### src/rtl/fbwriter3_if.sv
// PLB master IPIF signal bundle between fbwriter3 (master) and the bus
// attachment (slave). Bit 0 is the MSB on every vector, as on the PLB.
interface fbwriter3_if;
    logic        IP2Bus_MstRd_Req;
    logic        IP2Bus_MstWr_Req;
    logic [0:31] IP2Bus_Mst_Addr;
    logic [0:3]  IP2Bus_Mst_BE;
    logic        IP2Bus_Mst_Lock;
    logic        IP2Bus_Mst_Reset;
    logic [0:31] IP2Bus_MstWr_d;
    logic [0:31] Bus2IP_MstRd_d;
    logic        Bus2IP_Mst_CmdAck;
    logic        Bus2IP_Mst_Cmplt;
    logic        Bus2IP_Mst_Error;

    modport master (
        output IP2Bus_MstRd_Req, IP2Bus_MstWr_Req, IP2Bus_Mst_Addr, IP2Bus_Mst_BE,
               IP2Bus_Mst_Lock, IP2Bus_Mst_Reset, IP2Bus_MstWr_d,
        input  Bus2IP_MstRd_d, Bus2IP_Mst_CmdAck, Bus2IP_Mst_Cmplt, Bus2IP_Mst_Error
    );

    modport slave (
        input  IP2Bus_MstRd_Req, IP2Bus_MstWr_Req, IP2Bus_Mst_Addr, IP2Bus_Mst_BE,
               IP2Bus_Mst_Lock, IP2Bus_Mst_Reset, IP2Bus_MstWr_d,
        output Bus2IP_MstRd_d, Bus2IP_Mst_CmdAck, Bus2IP_Mst_Cmplt, Bus2IP_Mst_Error
    );
endinterface

### src/rtl/fbwriter3.sv
// Rasteriser-side framebuffer writer: depth-tested pixel writes over PLB IPIF,
// double-buffer swap and DMA clear on flush. Optional scissor: FBW_SCISSOR_EN.
module fbwriter3 #(
    parameter int              LINE_W        = 9,
    parameter int              COL_W         = 10,
    parameter int              BASE_W        = 28 - LINE_W - COL_W,
    parameter logic [BASE_W-1:0] FB_BASE     = 9'b1001_0000_0,
    parameter logic [31:0]     FB_CNTL_ADDR  = 32'h40A0_8000,
    parameter logic [31:0]     DMA_CNTL_ADDR = 32'hC000_0000,
    parameter logic [31:0]     FB_BYTES      = 32'h0040_0000,
    parameter int              MAX_RETRY     = 3
`ifdef FBW_SCISSOR_EN
    ,
    parameter int              MAX_COL       = 639,
    parameter int              MAX_LINE      = 479
`endif
) (
    input  logic        PLB_clk,
    input  logic        reset,
    input  logic        Bus2IP_Reset,
    input  logic [0:95] fifo_data,
    input  logic        fifo_empty,
    output logic        fifo_rd_en,
    input  logic [2:0]  depth_func,
    input  logic        depth_wr_en,
    fbwriter3_if.master bus,
    output logic        busy,
    output logic        buffer,
    output logic [15:0] frag_cnt,
    output logic [7:0]  err_cnt,
    output logic [3:0]  dbg_state
);

    localparam int RW = (MAX_RETRY < 1) ? 1 : $clog2(MAX_RETRY + 1);

    if (BASE_W + LINE_W + COL_W + 4 != 32) begin : g_width_check
        $error("fbwriter3: address fields must total 32 bits");
    end

    typedef enum logic [3:0] {
        S_IDLE, S_LATCH, S_READ_Z, S_WRITE_C, S_WRITE_Z,
        S_DVI_REG, S_DMA_SA, S_DMA_DA, S_DMA_LEN
    } state_t;

    state_t            state, next_state;
    logic              rst;
    logic              req_active;
    logic [RW-1:0]     retry_cnt;
    logic [LINE_W-1:0] f_line;
    logic [COL_W-1:0]  f_col;
    logic [31:0]       f_colour, f_z;
    logic [2:0]        f_func;
    logic              f_wr_en;

    logic              rd_pulse, do_latch, start_req, retry;
    logic              frag_inc, err_inc, buf_toggle;
    logic              in_bus, bus_rd;
    logic [31:0]       bus_addr, bus_wdata, rd_z;
    logic              flush_tok, out_of_range;
    logic [31:0]       pix_c, pix_z;

    assign rst       = reset | Bus2IP_Reset;
    assign flush_tok = &fifo_data;
    assign rd_z      = bus.Bus2IP_MstRd_d;
    assign pix_c     = {FB_BASE, buffer, 1'b0, f_line, f_col, 2'b00};
    assign pix_z     = {FB_BASE, buffer, 1'b1, f_line, f_col, 2'b00};

`ifdef FBW_SCISSOR_EN
    assign out_of_range = (32'(fifo_data[32-COL_W:31]) > MAX_COL) ||
                          (32'(fifo_data[16-LINE_W:15]) > MAX_LINE);
`else
    assign out_of_range = 1'b0;
`endif

    function automatic logic depth_pass(input logic [2:0] f,
                                        input logic [31:0] zn, input logic [31:0] zo);
        case (f)
            3'd0:    return 1'b0;
            3'd1:    return zn <  zo;
            3'd2:    return zn == zo;
            3'd3:    return zn <= zo;
            3'd4:    return zn >  zo;
            3'd5:    return zn != zo;
            3'd6:    return zn >= zo;
            default: return 1'b1;
        endcase
    endfunction

    always_comb begin
        next_state = state;
        rd_pulse   = 1'b0;
        do_latch   = 1'b0;
        start_req  = 1'b0;
        retry      = 1'b0;
        frag_inc   = 1'b0;
        err_inc    = 1'b0;
        buf_toggle = 1'b0;
        in_bus     = 1'b0;
        bus_rd     = 1'b0;
        bus_addr   = '0;
        bus_wdata  = '0;
        case (state)
            S_IDLE: begin
                if (!fifo_empty) begin
                    rd_pulse   = 1'b1;
                    next_state = S_LATCH;
                end
            end
            S_LATCH: begin
                do_latch = 1'b1;
                if (flush_tok) begin
                    next_state = S_DVI_REG;
                    start_req  = 1'b1;
                end else if (out_of_range) begin
                    next_state = S_IDLE;
                end else if (depth_func == 3'd7) begin
                    next_state = S_WRITE_C;
                    start_req  = 1'b1;
                end else if (depth_func == 3'd0) begin
                    next_state = S_IDLE;
                end else begin
                    next_state = S_READ_Z;
                    start_req  = 1'b1;
                end
            end
            default: begin
                in_bus = 1'b1;
                case (state)
                    S_READ_Z:  begin bus_addr = pix_z; bus_rd = 1'b1; end
                    S_WRITE_C: begin bus_addr = pix_c; bus_wdata = f_colour; end
                    S_WRITE_Z: begin bus_addr = pix_z; bus_wdata = f_z; end
                    S_DVI_REG: begin
                        bus_addr  = FB_CNTL_ADDR;
                        bus_wdata = {FB_BASE, buffer, {(31-BASE_W){1'b0}}};
                    end
                    S_DMA_SA: begin
                        bus_addr  = DMA_CNTL_ADDR + 32'd8;
                        bus_wdata = {FB_BASE + BASE_W'(1), 1'b1, {(31-BASE_W){1'b0}}};
                    end
                    S_DMA_DA: begin
                        bus_addr  = DMA_CNTL_ADDR + 32'd12;
                        bus_wdata = {FB_BASE, ~buffer, {(31-BASE_W){1'b0}}};
                    end
                    default: begin
                        bus_addr  = DMA_CNTL_ADDR + 32'd16;
                        bus_wdata = FB_BYTES;
                    end
                endcase
                if (bus.Bus2IP_Mst_Cmplt) begin
                    if (bus.Bus2IP_Mst_Error) begin
                        if (retry_cnt < RW'(MAX_RETRY)) begin
                            retry = 1'b1;
                        end else begin
                            err_inc    = 1'b1;
                            next_state = S_IDLE;
                        end
                    end else begin
                        case (state)
                            S_READ_Z: begin
                                if (depth_pass(f_func, f_z, rd_z)) begin
                                    next_state = S_WRITE_C;
                                    start_req  = 1'b1;
                                end else begin
                                    next_state = S_IDLE;
                                end
                            end
                            S_WRITE_C: begin
                                if (f_wr_en) begin
                                    next_state = S_WRITE_Z;
                                    start_req  = 1'b1;
                                end else begin
                                    next_state = S_IDLE;
                                    frag_inc   = 1'b1;
                                end
                            end
                            S_WRITE_Z: begin
                                next_state = S_IDLE;
                                frag_inc   = 1'b1;
                            end
                            S_DVI_REG: begin next_state = S_DMA_SA;  start_req = 1'b1; end
                            S_DMA_SA:  begin next_state = S_DMA_DA;  start_req = 1'b1; end
                            S_DMA_DA:  begin next_state = S_DMA_LEN; start_req = 1'b1; end
                            default: begin
                                next_state = S_IDLE;
                                buf_toggle = 1'b1;
                            end
                        endcase
                    end
                end
            end
        endcase
    end

    always_ff @(posedge PLB_clk) begin
        if (rst) begin
            state      <= S_IDLE;
            req_active <= 1'b0;
            retry_cnt  <= '0;
            f_line     <= '0;
            f_col      <= '0;
            f_colour   <= '0;
            f_z        <= '0;
            f_func     <= '0;
            f_wr_en    <= 1'b0;
            buffer     <= 1'b0;
            frag_cnt   <= '0;
            err_cnt    <= '0;
        end else begin
            state <= next_state;
            // A new or reissued request wins over the CmdAck of the one just finished.
            if (start_req || retry)
                req_active <= 1'b1;
            else if (bus.Bus2IP_Mst_CmdAck)
                req_active <= 1'b0;
            if (start_req)
                retry_cnt <= '0;
            else if (retry)
                retry_cnt <= retry_cnt + RW'(1);
            if (do_latch) begin
                f_line   <= fifo_data[16-LINE_W:15];
                f_col    <= fifo_data[32-COL_W:31];
                f_colour <= fifo_data[32:63];
                f_z      <= fifo_data[64:95];
                f_func   <= depth_func;
                f_wr_en  <= depth_wr_en;
            end
            if (frag_inc)
                frag_cnt <= frag_cnt + 16'd1;
            if (err_inc && err_cnt != 8'hFF)
                err_cnt <= err_cnt + 8'd1;
            if (buf_toggle)
                buffer <= ~buffer;
        end
    end

    // Requests are gated by reset so an in-flight command drops in the same cycle.
    assign fifo_rd_en           = rd_pulse & ~rst;
    assign bus.IP2Bus_MstRd_Req = req_active & in_bus &  bus_rd & ~rst;
    assign bus.IP2Bus_MstWr_Req = req_active & in_bus & ~bus_rd & ~rst;
    assign bus.IP2Bus_Mst_Addr  = bus_addr;
    assign bus.IP2Bus_MstWr_d   = bus_wdata;
    assign bus.IP2Bus_Mst_BE    = 4'b1111;
    assign bus.IP2Bus_Mst_Lock  = 1'b0;
    assign bus.IP2Bus_Mst_Reset = 1'b0;
    assign busy                 = (state != S_IDLE);
    assign dbg_state            = state;

endmodule
### src/flat_wrapper.sv
// flat-port wrapper written by rule: the top's interface ports become plain ports
module fbwriter3_flat 
#(
    parameter int              LINE_W        = 9,
    parameter int              COL_W         = 10,
    parameter int              BASE_W        = 28 - LINE_W - COL_W,
    parameter logic [BASE_W-1:0] FB_BASE     = 9'b1001_0000_0,
    parameter logic [31:0]     FB_CNTL_ADDR  = 32'h40A0_8000,
    parameter logic [31:0]     DMA_CNTL_ADDR = 32'hC000_0000,
    parameter logic [31:0]     FB_BYTES      = 32'h0040_0000,
    parameter int              MAX_RETRY     = 3

)
  (PLB_clk, reset, Bus2IP_Reset, fifo_data, fifo_empty, fifo_rd_en, depth_func, depth_wr_en, busy, buffer, frag_cnt, err_cnt, dbg_state, bus_IP2Bus_MstRd_Req, bus_IP2Bus_MstWr_Req, bus_IP2Bus_Mst_Addr, bus_IP2Bus_Mst_BE, bus_IP2Bus_Mst_Lock, bus_IP2Bus_Mst_Reset, bus_IP2Bus_MstWr_d, bus_Bus2IP_MstRd_d, bus_Bus2IP_Mst_CmdAck, bus_Bus2IP_Mst_Cmplt, bus_Bus2IP_Mst_Error);
  fbwriter3_if bus_i ();
  input  logic PLB_clk;
  input  logic reset;
  input  logic Bus2IP_Reset;
  input  logic [0:95] fifo_data;
  input  logic fifo_empty;
  output logic fifo_rd_en;
  input  logic [2:0] depth_func;
  input  logic depth_wr_en;
  output logic busy;
  output logic buffer;
  output logic [15:0] frag_cnt;
  output logic [7:0] err_cnt;
  output logic [3:0] dbg_state;
  output wire logic [$bits(bus_i.IP2Bus_MstRd_Req)-1:0] bus_IP2Bus_MstRd_Req;
  output wire logic [$bits(bus_i.IP2Bus_MstWr_Req)-1:0] bus_IP2Bus_MstWr_Req;
  output wire logic [$bits(bus_i.IP2Bus_Mst_Addr)-1:0] bus_IP2Bus_Mst_Addr;
  output wire logic [$bits(bus_i.IP2Bus_Mst_BE)-1:0] bus_IP2Bus_Mst_BE;
  output wire logic [$bits(bus_i.IP2Bus_Mst_Lock)-1:0] bus_IP2Bus_Mst_Lock;
  output wire logic [$bits(bus_i.IP2Bus_Mst_Reset)-1:0] bus_IP2Bus_Mst_Reset;
  output wire logic [$bits(bus_i.IP2Bus_MstWr_d)-1:0] bus_IP2Bus_MstWr_d;
  input wire logic [$bits(bus_i.Bus2IP_MstRd_d)-1:0] bus_Bus2IP_MstRd_d;
  input wire logic [$bits(bus_i.Bus2IP_Mst_CmdAck)-1:0] bus_Bus2IP_Mst_CmdAck;
  input wire logic [$bits(bus_i.Bus2IP_Mst_Cmplt)-1:0] bus_Bus2IP_Mst_Cmplt;
  input wire logic [$bits(bus_i.Bus2IP_Mst_Error)-1:0] bus_Bus2IP_Mst_Error;
  assign bus_IP2Bus_MstRd_Req = bus_i.IP2Bus_MstRd_Req;
  assign bus_IP2Bus_MstWr_Req = bus_i.IP2Bus_MstWr_Req;
  assign bus_IP2Bus_Mst_Addr = bus_i.IP2Bus_Mst_Addr;
  assign bus_IP2Bus_Mst_BE = bus_i.IP2Bus_Mst_BE;
  assign bus_IP2Bus_Mst_Lock = bus_i.IP2Bus_Mst_Lock;
  assign bus_IP2Bus_Mst_Reset = bus_i.IP2Bus_Mst_Reset;
  assign bus_IP2Bus_MstWr_d = bus_i.IP2Bus_MstWr_d;
  assign bus_i.Bus2IP_MstRd_d = bus_Bus2IP_MstRd_d;
  assign bus_i.Bus2IP_Mst_CmdAck = bus_Bus2IP_Mst_CmdAck;
  assign bus_i.Bus2IP_Mst_Cmplt = bus_Bus2IP_Mst_Cmplt;
  assign bus_i.Bus2IP_Mst_Error = bus_Bus2IP_Mst_Error;
  fbwriter3 #(.LINE_W(LINE_W), .COL_W(COL_W), .BASE_W(BASE_W), .FB_BASE(FB_BASE), .FB_CNTL_ADDR(FB_CNTL_ADDR), .DMA_CNTL_ADDR(DMA_CNTL_ADDR), .FB_BYTES(FB_BYTES), .MAX_RETRY(MAX_RETRY)) u_core (.PLB_clk(PLB_clk), .reset(reset), .Bus2IP_Reset(Bus2IP_Reset), .fifo_data(fifo_data), .fifo_empty(fifo_empty), .fifo_rd_en(fifo_rd_en), .depth_func(depth_func), .depth_wr_en(depth_wr_en), .bus(bus_i), .busy(busy), .buffer(buffer), .frag_cnt(frag_cnt), .err_cnt(err_cnt), .dbg_state(dbg_state));
endmodule
### config.mk
export PLATFORM = asap7
export DESIGN_NAME = fbwriter3_flat
export DESIGN_NICKNAME = d
export VERILOG_FILES = /design/src/rtl/fbwriter3_if.sv /design/src/rtl/fbwriter3.sv /design/src/flat_wrapper.sv
export SDC_FILE = /design/constraint.sdc
export NUM_CORES = 1
export LEC_CHECK = 0
export ABC_CLOCK_PERIOD_IN_PS = 420
export BUFFER_PORTS_ARGS = -buffer_cell BUFx4_ASAP7_75t_R
export CAP_MARGIN = 25
export CORE_MARGIN = 1
export CORE_UTILIZATION = 45
export CORNER = BC
export CTS_BUF_LIST = BUFx8_ASAP7_75t_R
export CTS_CLUSTER_SIZE = 14
export DETAILED_ROUTE_END_ITERATION = 6
export PLACE_DENSITY = 0.75
export SLEW_MARGIN = 30
export SYNTH_ARGS = -nofsm -noshare
export SYNTH_HDL_FRONTEND = slang
export SYNTH_SLANG_ARGS = --single-unit
### constraint.sdc
# times in ps, capacitances in fF
create_clock -name PLB_clk -period 420 [get_ports PLB_clk]
set_clock_uncertainty 5 [all_clocks]
set_input_delay 105 -clock PLB_clk [delete_from_list [all_inputs] [get_ports PLB_clk]]
set_output_delay 105 -clock PLB_clk [all_outputs]
set_load 5 [all_outputs]
Word level (Yosys, flattened, before mapping). Cells that the tools add are included.

Reduce and logical (&&, ||, !) cells: 15. $add $sub $neg: 3. Equality and inequality tests: 19. Bitwise operators: 10. Order comparisons: 5. Muxes and demuxes: 54.

Operators by type and width (number): $pmux 32 s6 (1); $pmux 32 s5 (1); $reduce_and 96->1 (1); $mux 32 (2); $mux 1 (35); $eq 32x32->1 (1); $ge 32x32->1 (1); $gt 32x32->1 (1); $le 32x32->1 (1); $lt 32x32->1 (1); $ne 32x32->1 (1); $mux 4 (6); $pmux 4 s5 (1); $add 16x1->16 const B (1); $eq 4x3->1 const B (4); $eq 3x3->1 const B (4); $add 8x1->8 const B (1); $eq 4x2->1 const B (2); $ne 8x8->1 const B (1); $pmux 4 s2 (1); $pmux 1 s7 (1); $and 1x1->1 (6); $eq 3x2->1 const B (2); $logic_not 3->1 (2); 22 further kinds (28).

Output and inout port bits: 103. Bits in registers: 119.

Longest topological paths before layout. Gate-level depths: netlist (run 1).

Depth after elaboration: 13. Depth in mapped cells: 10. Depth with buffers taken out: 9.

Worst setup path before layout (run 1). No wires, ideal clock.

Kind: input -> register. Start: input bus_Bus2IP_Mst_Error. End: register u_core.frag_cnt[15]. Slack: 37.7 ps. Path buffers: 1. Data arrival time: 362.3 ps. Stages on the path: 9. Path through: BUFx2 OR4x1 AO211x2 OR5x1 OR5x1 OR5x1 OR3x1 XNOR2x1 AND2x2.

Longest elaborated chain between the ends: 3.

RTL lines: from (decl) (line flat_wrapper.sv:39) `input wire logic [$bits(bus_i.Bus2IP_Mst_Error)-1:0] bus_Bus2IP_Mst_Error;`; $mux 1 (line fbwriter3.sv:150) `if (bus.Bus2IP_Mst_Error) begin`; $mux 1 (line fbwriter3.sv:149) `if (bus.Bus2IP_Mst_Cmplt) begin`; $mux 1 (line fbwriter3.sv:102) `case (state)`; to (signal assigned) (line fbwriter3.sv:228) `frag_cnt <= frag_cnt + 16'd1;`; to (decl) (line fbwriter3.sv:29) `output logic [15:0] frag_cnt,`.

Every way passes these cells. A chain may end at the register's enable or synchronous reset.

Worst setup path in the final report (run 1).
Start: register u_core.state[1], in the netlist u_core.dbg_state[1]. End: output bus_IP2Bus_Mst_Addr[7].

Longest elaborated chain between the ends: 4.

RTL lines: from (decl) (line fbwriter3.sv:45) `state_t state, next_state;`; from (signal assigned) (line fbwriter3.sv:209) `state <= next_state;`; $eq 4x3->1 or $eq 4x2->1 (tied branches) (line fbwriter3.sv:128) `case (state)`; $reduce_or 2->1 (no source line); $pmux 32 s5 (line fbwriter3.sv:128); $mux 32 (*) (line fbwriter3.sv:102); to (decl) (line flat_wrapper.sv:31) `output wire logic [$bits(bus_i.IP2Bus_Mst_Addr)-1:0] bus_IP2Bus_Mst_Addr;`.

Mark *: on every way between the ends. The rest lies on a longest branch, timed or not.

==> results.py, run 1 <==
metrics = {
    "finish": {
        "fin_nets": 1094,
        "postLayoutCellArea_um2": 126,
        "area.growth.synth_to_final_pct": 29.0,
        "drive_above_1_share_pct": 49.7,
        "n_antenna_cell": 0,
        "num-fill-cells": 1165,
    },
    "synth": {
        "syn_area_um2": 97.4,
        "seq_area_frac_synth_pct": 35.6,
        "cell_types_occupying_the_most_area_after_synthesis": "DFFHQNx1 36%, OA211x2 12%, NAND2x1 9.2%",
        "synth-async-reset-ratio_pct": 0,
        "yosysMostFrequentCell": "DFFHQNx1",
        "synth_fa_ha_area_share_pct": 0.943,
        "netlist.area_leader.share_pct": 35.6,
        "synth_top_cells_by_count": "119 x DFFHQNx1, 102 x NAND2x1, 96 x OA211x2",
        "synth-simple-area-share_pct": 25.1,
        "synth_flop_cell": "DFFHQNx1",
        "synth_xor_area_share_pct": 6.11,
        "avgSynthCellArea_um2": 0.131,
        "ys_seq_elements": 119,
        "syn-instance-count": 745,
        "synthesis.yosys.warnings": 1,
        "synth_area_leader_cell": "DFFHQNx1",
        "main_combinational_cell_family_by_area_after_synthesis": "compound AO/OA/AOI/OAI gates",
        "synth-compound-area-share_pct": 25.2,
        "post_synth_num_cell_types": 36,
    },
    "placement": {
        "post_dp_area_um2": 121,
        "detailed_place_hpwl_mm": 1.93,
        "place_worst_setup_slack_ps": 21.4,
        "gp_routability_congestion": 0.550,
        "port_buffers": 228,
    },
    "drt": {
        "postRouteWirelength_mm": 2.45,
        "route.top_layer_used": "M5",
        "detail_route.drc_violations": 0,
        "post_drt_wl_per_cell_um": 2.28,
        "postRouteAntennaNets": 0,
        "detail_route.wirelength.m2_um": 920,
        "routed-wl-m3_mm": 1.10,
        "m4_routed_wirelength_um": 272,
        "routed_via_density": 7.39,
        "detailroute.via_count": 7955,
        "drt-initial-drc-count": 254,
        "drtPass1Iterations": 4,
    },
    "clock_tree": {
        "clock_pin_transition_on_the_worst_setup_and_hold_timing_paths_ps": 13,
        "cts_tree": "done",
        "post_cts_resized": 0,
        "cts_post_setup_buffers_inserted": 0,
        "cts_inserted_buffers": 17,
        "cts_hold_repair.buffers": 0,
        "htreeDepth": 4,
        "max-clock-path-buffers": 2,
        "tritoncts_num_sinks": 119,
        "ctsRootBufferMaster": "BUFx8",
        "clkLatencyLatePin_ps": 49,
    },
    "die": {
        "die_span_in_y_um": 16.7,
        "die_x_um": 16.7,
        "total_i_o_pin_count": 242,
        "core.rowCount": 54,
        "initial_utilization_pct": 45.6,
        "floorplan.core_area_um2": 213,
        "die_area_um2": 279,
    },
    "timing": {
        "finalMaxSlewViolations": 0,
        "fin_setup_tns_ps": 0,
        "final_hold_violation_count": 0,
        "max_slew.worst_pin.slew_ps": 151,
        "max-slew-margin-rel_pct": 52.9,
        "layout_min_cycle_time_ps": 393,
        "post-route-period-util_pct": 93.7,
        "final.hold.worst_slack_ps": 42.2,
        "grt_setup_unrepaired": "no",
        "final_setup_violating_endpoints": 0,
        "fmax_ghz": 2.54,
        "finalWorstSetupSlack_ps": 26.6,
    },
    "setup_path": {
        "crit_end": "bus_IP2Bus_Mst_Addr[7]",
        "setup.worst_path.end_class": "primary output",
        "rr_worst_depth": 9,
        "worst_r2r_startpoint": "u_core.dbg_state[1]",
        "start_kind": "flop",
        "ff2ff_setup_slack_ps": 73,
        "rr_endpoint": "u_core.frag_cnt[15]",
        "arrival_ps": 283,
        "crit_required_ps": 310,
        "critical_path_peak_fanout": 12,
        "worst_setup_path_startpoint": "u_core.dbg_state[1]",
        "worstSetupPathType": "reg2out",
    },
    "pwr": {
        "vdd_ir_drop_max_v": 0.00298,
        "p_int_uw": 759,
        "power_density_nw_per_um2": 8480,
        "switching_share_pct": 28.7,
        "share_clk_of_total_power_pct": 38.9,
        "power_switching_uw": 306,
        "register_share_of_total_power_pct": 43.2,
        "power.static_leakage_uw": 0.0843,
        "combinationalPowerShare_pct": 17.9,
    },
    "grt": {
        "grt_first_pass_wirelength_mm": 3.80,
        "pin_count_of_the_biggest_net_entering_global_routing": 92,
        "grt.total_usage_pct": 10.7,
        "globalRoute.totalOverflow": 0,
        "grt_pass1_vias": 7500,
    },
    "hold_path": {
        "worst_hold_path_type": "reg2reg",
    },
    "flow_run": {
        "drv_cap": 0,
    },
    "outcome": {
        "result_of_the_run": "completed",
    },
}
cells in the final DEF (no fill, tap or decap), types with 8 or more instances in the layout:
cell | Yosys | routed
AO21x1 | 20 | 20
OAI21x1 | 18 | 18
TIELOx1 | 1 | 9
OR3x1 | 20 | 20
XOR2x2 | 10 | 10
BUFx8 | 0 | 18
OAI22x1 | 32 | 32
OA21x2 | 18 | 18
AND3x1 | 21 | 21
NOR2x1 | 31 | 30
BUFx4 | 0 | 228
AND2x2 | 17 | 17
BUFx3 | 2 | 12
NAND2x1 | 102 | 101
INVx1 | 45 | 45
DFFHQNx1 | 119 | 119
AND5x1 | 14 | 14
OA211x2 | 96 | 96
OR4x1 | 8 | 8
OR2x2 | 20 | 20
XNOR2x2 | 26 | 26
AND4x1 | 22 | 22
per-layer routing:
metal	vias to the layer above	GRT usage, %
M1	3069	-
M7	-	0
M2	4225	23.1
M3	499	19.5
M5	0	4.61
M6	0	0
M4	162	5.57
worst min path at each step:
stage / cells after the start / slack (ps) / to / startpoint
3_3_place_gp: 2 / 43 / u_core.frag_cnt[8] / u_core.frag_cnt[8]
2_1_floorplan: 2 / 41 / u_core.frag_cnt[4] / u_core.frag_cnt[4]
6_report: 2 / 42 / u_core.err_cnt[2] / u_core.err_cnt[1]
3_5_place_dp: 2 / 43 / u_core.frag_cnt[0] / u_core.frag_cnt[0]
4_1_cts: 2 / 42 / u_core.err_cnt[2] / u_core.err_cnt[1]
5_1_grt: 2 / 43 / u_core.err_cnt[2] / u_core.err_cnt[1]
logic make-up after synthesis:
| kind of cell | count (synthesis) |
|---|---|
| fa+ha+maj | 7 |
| compound gates | 205 |
| other cells | 2 |
| buf+inv | 110 |
| simple gates | 265 |
| flops | 119 |
| xor+xnor | 37 |
sequential cells by signal (all words and copies together), names as in the netlist:
signal / count
u_core.f_colour: 32
u_core.f_z: 32
u_core.frag_cnt: 16
u_core.f_col: 10
u_core.f_line: 9
u_core.err_cnt: 8
u_core.dbg_state: 4
u_core.f_func: 3
u_core.retry_cnt: 2
u_core.buffer: 1
u_core.f_wr_en: 1
u_core.req_active: 1
power by group through the flow:
stage	registers (uW)	logic, uW	clock network, uW
global route	460	198	433
floorplan	470	125	0
global placement	473	188	0
detailed placement	473	189	0
finish	459	191	414
CTS	460	190	419
per-stage QoR:
step / power, uW / std cells / utilization, %
3_5_place_dp: 662 / 1044 / 56.8
4_1_cts: 1070 / 1076 / 58.8
3_3_place_gp: 661 / 1044 / 56.8
5_1_grt: 1090 / 1076 / 58.8
6_report: 1060 / 1076 / 58.8
2_1_floorplan: 594 / 756 / -
cell type report:
cell class	instances	area [um2]	area share [%]
multi-input cells	514	56.0	44.6
flip-flops and latches	119	34.7	27.6
clock buffers	18	3.15	2.51
inverters	48	2.14	1.71
repair buffers	242	24.6	19.6
clock inverters	14	1.24	0.987
tie cells	13	0.569	0.453
well taps	108	3.15	2.51
critical path: stages, from the launching register on:
cell      delay, ps
DFFHQNx1         63
INVx2            19
OR3x1            30
AO21x1           50
BUFx3            36
NOR2x1           10
BUFx4            22
No activity file was read; power rests on OpenSTA's default activity.
==> run 2, diff against run 1 <==
--- a/config.mk
+++ b/config.mk
@@ -8,13 +8,15 @@
 export ABC_CLOCK_PERIOD_IN_PS = 420
 export BUFFER_PORTS_ARGS = -buffer_cell BUFx4_ASAP7_75t_R
 export CAP_MARGIN = 25
+export CELL_PAD_IN_SITES_DETAIL_PLACEMENT = 1
+export CELL_PAD_IN_SITES_GLOBAL_PLACEMENT = 1
 export CORE_MARGIN = 1
-export CORE_UTILIZATION = 45
+export CORE_UTILIZATION = 41
 export CORNER = BC
 export CTS_BUF_LIST = BUFx8_ASAP7_75t_R
 export CTS_CLUSTER_SIZE = 14
 export DETAILED_ROUTE_END_ITERATION = 6
-export PLACE_DENSITY = 0.75
+export PLACE_DENSITY = 0.86
 export SLEW_MARGIN = 30
 export SYNTH_ARGS = -nofsm -noshare
 export SYNTH_HDL_FRONTEND = slang
==> run 2 against run 1 <==
Against the previous run: cell count grew 0.56%; first-iteration DRC count shrank 39%; sequential cell count is the same; clock power is essentially flat; count of clock-buffer cells in the layout is the same; die area grew 8.6%; utilization shrank 4.5 points.
==> results.py, run 2 (same netlist as run 1, synthesis figures left out) <==
metrics = {
    "placement": {
        "detailed_place_hpwl_mm": 2.10,
        "place_worst_setup_slack_ps": 31.6,
        "gp_routability_congestion": 0.553,
        "port_buffers": 228,
    },
    "timing": {
        "post-route-period-util_pct": 96.1,
        "final_hold_violation_count": 0,
        "finalWorstSetupSlack_ps": 16.3,
        "layout_min_cycle_time_ps": 404,
        "max-slew-margin-rel_pct": 44.1,
        "finalMaxSlewViolations": 0,
        "fin_setup_tns_ps": 0,
        "max_slew.worst_pin.slew_ps": 179,
        "grt_setup_unrepaired": "no",
        "fmax_ghz": 2.48,
        "final_setup_violating_endpoints": 0,
    },
    "finish": {
        "num-fill-cells": 1646,
        "fin_nets": 1096,
        "drive_above_1_share_pct": 49.8,
        "registers_with_the_highest_flip_flop_counts": "u_core.f_colour x32, u_core.f_z x32, u_core.frag_cnt x16",
        "final_common_cell": "BUFx4",
        "n_antenna_cell": 0,
        "mostFrequentLayoutCells": "228 x BUFx4, 119 x DFFHQNx1, 101 x NAND2x1, 96 x OA211x2, 45 x INVx1",
        "area.growth.synth_to_final_pct": 29.4,
    },
    "pwr": {
        "combinationalPowerShare_pct": 18.1,
        "switching_share_pct": 28.8,
        "register_share_of_total_power_pct": 43.0,
        "power.static_leakage_uw": 0.0848,
        "vdd_ir_drop_max_v": 0.00267,
        "power_density_nw_per_um2": 8460,
        "power_switching_uw": 307,
        "p_int_uw": 759,
        "share_clk_of_total_power_pct": 38.9,
    },
    "setup_path": {
        "start_kind": "flop",
        "crit_path_max_incr_delay_ps": 67,
        "worstSetupPathType": "reg2out",
        "crit_required_ps": 310,
        "critical_path.cell_chain": "INVx2, OR3x1, AO21x1, BUFx3, NOR2x1, BUFx4",
        "arrival_ps": 294,
        "setup.worst_path.end_class": "primary output",
        "critical_path_peak_fanout": 13,
        "crit_path_top_delay_cell": "DFFHQNx1",
    },
    "drt": {
        "drtPass1Iterations": 4,
        "detail_route.drc_violations": 0,
        "post_drt_wl_per_cell_um": 2.44,
        "postRouteAntennaNets": 0,
        "detailroute.via_count": 7847,
        "postRouteWirelength_mm": 2.65,
        "routed_via_density": 7.25,
        "drt-initial-drc-count": 155,
    },
    "clock_tree": {
        "ctsRootBufferMaster": "BUFx8",
        "cts_tree": "done",
        "max-clock-path-buffers": 2,
        "cts_hold_repair.buffers": 0,
        "cts_post_setup_buffers_inserted": 0,
        "clock_pin_transition_on_the_worst_setup_and_hold_timing_paths_ps": 14,
        "clkLatencyLatePin_ps": 48,
        "cts_inserted_buffers": 17,
        "post_cts_resized": 0,
        "htreeDepth": 4,
        "tritoncts_num_sinks": 119,
    },
    "flow_run": {
        "drv_cap": 0,
    },
    "outcome": {
        "result_of_the_run": "completed",
    },
    "grt": {
        "pin_count_of_the_biggest_net_entering_global_routing": 77,
        "grt_pass1_vias": 7803,
        "grt_first_pass_wirelength_mm": 4.04,
        "globalRoute.totalOverflow": 0,
        "grt.total_usage_pct": 10.6,
    },
    "die": {
        "die_area_um2": 303,
        "core.rowCount": 56,
        "floorplan.core_area_um2": 232,
        "die_x_um": 17.4,
        "total_i_o_pin_count": 242,
        "initial_utilization_pct": 42.0,
        "die_span_in_y_um": 17.4,
    },
    "hold_path": {
        "worst_hold_path_type": "reg2reg",
    },
}
-- run 2: path summary, 6_finish.rpt --
kind                             to  depth (start not counted)  slack [ps]                 from
max reg2reg     u_core.frag_cnt[15]                          9          78  u_core.dbg_state[1]
max          bus_IP2Bus_Mst_Addr[7]                          6          16  u_core.dbg_state[1]
min reg2reg      u_core.frag_cnt[2]                          2          42   u_core.frag_cnt[1]
min              u_core.frag_cnt[2]                          2          42   u_core.frag_cnt[1]
-- run 2: routing by layer --
layer | wire length [um] | track usage (%)
M2 | 941 | 21.3
M3 | 1260 | 21.1
M4 | 294 | 5.42
M5 | 150 | 4.02
M6 | 0 | 0
M7 | 0 | 0
-- run 2: area by class of cell --
class / count / area, um2 / area share [%]
multi-input combinational: 514 / 56.0 / 44.5
tie: 13 / 0.569 / 0.451
inverter: 48 / 2.14 / 1.70
clock buffer: 18 / 3.15 / 2.50
clock inverter: 14 / 1.24 / 0.984
sequential: 119 / 34.7 / 27.5
tap: 112 / 3.27 / 2.59
timing repair buffer: 244 / 24.9 / 19.8
-- run 2: power groups by stage --
stage | clock network, uW | registers [uW] | logic, uW
finish | 414 | 459 | 193
detailed placement | 0 | 472 | 192
global placement | 0 | 472 | 191
floorplan | 0 | 470 | 125
CTS | 419 | 459 | 193
global route | 433 | 459 | 201
-- run 2: worst max-delay path: cells and delay by family (launching register included) --
kind	cells	cell delay, ps
compound gates	1	53
flops	1	67
buf+inv	3	79
simple gates	2	41
-- run 2: through the flow --
| step | util (%) | power [uW] | hold WS (ps) | cell area (um2) | instances |
|---|---|---|---|---|---|
| 2_1_floorplan | - | 594 | 41.0 | 97.8 | 756 |
| 3_3_place_gp | 52.4 | 664 | 43.0 | 122 | 1050 |
| 3_5_place_dp | 52.4 | 665 | 43.8 | 122 | 1050 |
| 4_1_cts | 54.3 | 1070 | 43.3 | 126 | 1082 |
| 5_1_grt | 54.3 | 1090 | 43.2 | 126 | 1082 |
| 6_report | 54.3 | 1070 | 42.2 | 126 | 1082 |
==> run 3, diff against run 2 <==
--- a/config.mk
+++ b/config.mk
@@ -5,18 +5,18 @@
 export SDC_FILE = /design/constraint.sdc
 export NUM_CORES = 1
 export LEC_CHECK = 0
-export ABC_CLOCK_PERIOD_IN_PS = 420
+export ABC_CLOCK_PERIOD_IN_PS = 510
 export BUFFER_PORTS_ARGS = -buffer_cell BUFx4_ASAP7_75t_R
 export CAP_MARGIN = 25
 export CELL_PAD_IN_SITES_DETAIL_PLACEMENT = 1
 export CELL_PAD_IN_SITES_GLOBAL_PLACEMENT = 1
 export CORE_MARGIN = 1
-export CORE_UTILIZATION = 41
+export CORE_UTILIZATION = 44
 export CORNER = BC
 export CTS_BUF_LIST = BUFx8_ASAP7_75t_R
 export CTS_CLUSTER_SIZE = 14
 export DETAILED_ROUTE_END_ITERATION = 6
-export PLACE_DENSITY = 0.86
+export PLACE_DENSITY = 0.91
 export SLEW_MARGIN = 30
 export SYNTH_ARGS = -nofsm -noshare
 export SYNTH_HDL_FRONTEND = slang
==> constraint.sdc (replaced) <==
# times in ps, capacitances in fF
create_clock -name PLB_clk -period 510 [get_ports PLB_clk]
set_clock_uncertainty 5 [all_clocks]
set_input_delay 127.5 -clock PLB_clk [delete_from_list [all_inputs] [get_ports PLB_clk]]
set_output_delay 127.5 -clock PLB_clk [all_outputs]
set_load 5 [all_outputs]
==> run 3 against run 2 <==
Against the previous run: first-iteration DRC count increased by 23%; die area decreased by 6.1%; utilization increased by 3.8 points; wire length increased by 3.1%; worst setup slack improved by 45 ps; worst hold slack improved by 1.6 ps; sequential cell count unchanged; sequential share of layout area increased by 0.11 points; critical path depth unchanged; sequential power decreased by 18%; via count increased by 2.1%; register-to-register slack improved by 42 ps; critical path type unchanged; critical endpoint is now bus_IP2Bus_MstWr_d[17].
==> results.py, run 3 (same netlist as run 1, synthesis figures left out) <==
metrics = {
    "outcome": {
        "result_of_the_run": "completed",
    },
    "pwr": {
        "power.static_leakage_uw": 0.0836,
        "power_total_uw": 884,
        "power_density_nw_per_um2": 7050,
        "vdd_ir_drop_max_v": 0.00226,
    },
    "die": {
        "floorplan.core_area_um2": 216,
        "die_area_um2": 285,
        "initial_utilization_pct": 45.1,
        "die_span_in_y_um": 16.9,
        "die_x_um": 16.9,
        "core.rowCount": 54,
        "total_i_o_pin_count": 242,
    },
    "placement": {
        "gp_routability_congestion": 0.551,
        "detailed_place_hpwl_mm": 2.14,
        "port_buffers": 228,
        "placedCellCount": 1037,
    },
    "finish": {
        "drive_above_1_share_pct": 49.3,
        "fin_nets": 1087,
        "seq_area_um2": 34.7,
        "fin_cells": 1069,
        "num-fill-cells": 1558,
        "area.growth.synth_to_final_pct": 28.9,
        "final_util_pct": 58.2,
        "final_common_cell": "BUFx4",
        "n_antenna_cell": 0,
        "multi_input_area_um2": 56.0,
        "mostFrequentLayoutCells": "228 x BUFx4, 119 x DFFHQNx1, 101 x NAND2x1, 96 x OA211x2, 45 x INVx1",
        "registers_with_the_highest_flip_flop_counts": "u_core.f_colour x32, u_core.f_z x32, u_core.frag_cnt x16",
    },
    "timing": {
        "max_slew.worst_pin.slew_ps": 160,
        "fmax_ghz": 2.23,
        "finalMaxSlewViolations": 0,
        "final_hold_violation_count": 0,
        "grt_setup_unrepaired": "no",
        "max-slew-margin-rel_pct": 50.1,
        "final_setup_violating_endpoints": 0,
        "layout_min_cycle_time_ps": 448,
        "fin_setup_tns_ps": 0,
        "final.hold.worst_slack_ps": 43.8,
        "post-route-period-util_pct": 87.9,
    },
    "flow_run": {
        "drv_cap": 0,
    },
    "grt": {
        "grt_pass1_vias": 7932,
        "pin_count_of_the_biggest_net_entering_global_routing": 87,
        "globalRoute.totalOverflow": 0,
        "grt.total_usage_pct": 11.6,
        "grt_first_pass_wirelength_mm": 4.15,
    },
    "drt": {
        "m4_routed_wirelength_um": 297,
        "postRouteWirelength_mm": 2.73,
        "detail_route.wirelength.m2_um": 918,
        "postRouteAntennaNets": 0,
        "routed_via_density": 7.50,
        "detail_route.drc_violations": 0,
        "detailroute.via_count": 8013,
        "drtPass1Iterations": 4,
        "routed-wl-m3_mm": 1.34,
        "post_drt_wl_per_cell_um": 2.55,
        "drt-initial-drc-count": 190,
    },
    "setup_path": {
        "crit_path_top_delay_cell": "DFFHQNx1",
        "cp_top_family": "buffers and inverters",
        "crit_path_max_incr_delay_ps": 78,
        "start_kind": "flop",
        "worstSetupPathType": "reg2out",
        "arrival_ps": 316,
        "critical_path_buf_inv_count": 3,
        "critical_path_peak_fanout": 19,
        "crit_required_ps": 378,
        "setup.worst_path.end_class": "primary output",
        "critical_path.cell_chain": "INVx2, AND3x1, NAND2x1, BUFx6f, OAI22x1, BUFx4",
    },
    "clock_tree": {
        "ctsRootBufferMaster": "BUFx8",
        "post_cts_resized": 0,
        "cts_inserted_buffers": 17,
        "clkLatencyLatePin_ps": 49,
        "htreeDepth": 4,
        "cts_hold_repair.buffers": 0,
        "cts_tree": "done",
        "cts_post_setup_buffers_inserted": 0,
        "clock_pin_transition_on_the_worst_setup_and_hold_timing_paths_ps": 14,
        "tritoncts_num_sinks": 119,
        "max-clock-path-buffers": 2,
    },
    "hold_path": {
        "worst_hold_path_type": "reg2reg",
    },
}
==> run 3: cell types whose count changed in the layout (fill, tap and decap cells not counted) <==
cell          change
INVx5             +1
INVx4             -2
BUFx6f            -1
BUFx3             -8
CKINVDCx5p33      +2
INVx3             -2
BUFx8             -1
INVx6             +2
==> run 3: worst min-delay path, stage by stage (launching register included) <==
cell and delay [ps]:
DFFHQNx1 42, OAI21x1 7, AND3x1 13
==> run 3: cell type report <==
class / instances / area share [%]
inverter: 48 / 1.71
multi-input combinational: 514 / 44.6
clock inverter: 15 / 1.51
clock buffer: 17 / 2.37
sequential: 119 / 27.7
tie: 13 / 0.453
tap: 108 / 2.51
timing repair buffer: 235 / 19.2
==> run 3: where the power goes <==
group / internal (uW) / switching (uW) / total (uW)
clock: 172 / 176 / 348
sequential: 366 / 12.0 / 378
combinational: 82.7 / 75.5 / 158
==> run 3: worst paths after layout <==
path / from / slack (ps) / cells past startpoint / to
setup / recovery: u_core.dbg_state[2] / 62 / 6 / bus_IP2Bus_MstWr_d[17]
hold / removal: u_core.err_cnt[1] / 44 / 2 / u_core.err_cnt[2]
setup reg to reg: u_core.dbg_state[1] / 120 / 9 / u_core.frag_cnt[15]
hold reg to reg: u_core.err_cnt[1] / 44 / 2 / u_core.err_cnt[2]
==> run 3: per-layer routing <==
metal / share of wire [%] / global-route usage, % / vias up
M3: 49 / 24.0 / 495
M1: - / - / 3056
M2: 34 / 22.7 / 4284
M5: 6.2 / 4.47 / 2
M7: 0 / 0 / -
M6: 0 / 0 / 2
M4: 11 / 5.45 / 174
==> run 3: per-stage QoR <==
step	instance area [um2]	setup slack (ps)
2_1_floorplan	97.8	105
3_3_place_gp	121	91.8
3_5_place_dp	121	88.1
4_1_cts	125	66.2
5_1_grt	125	53.9
6_report	125	61.7
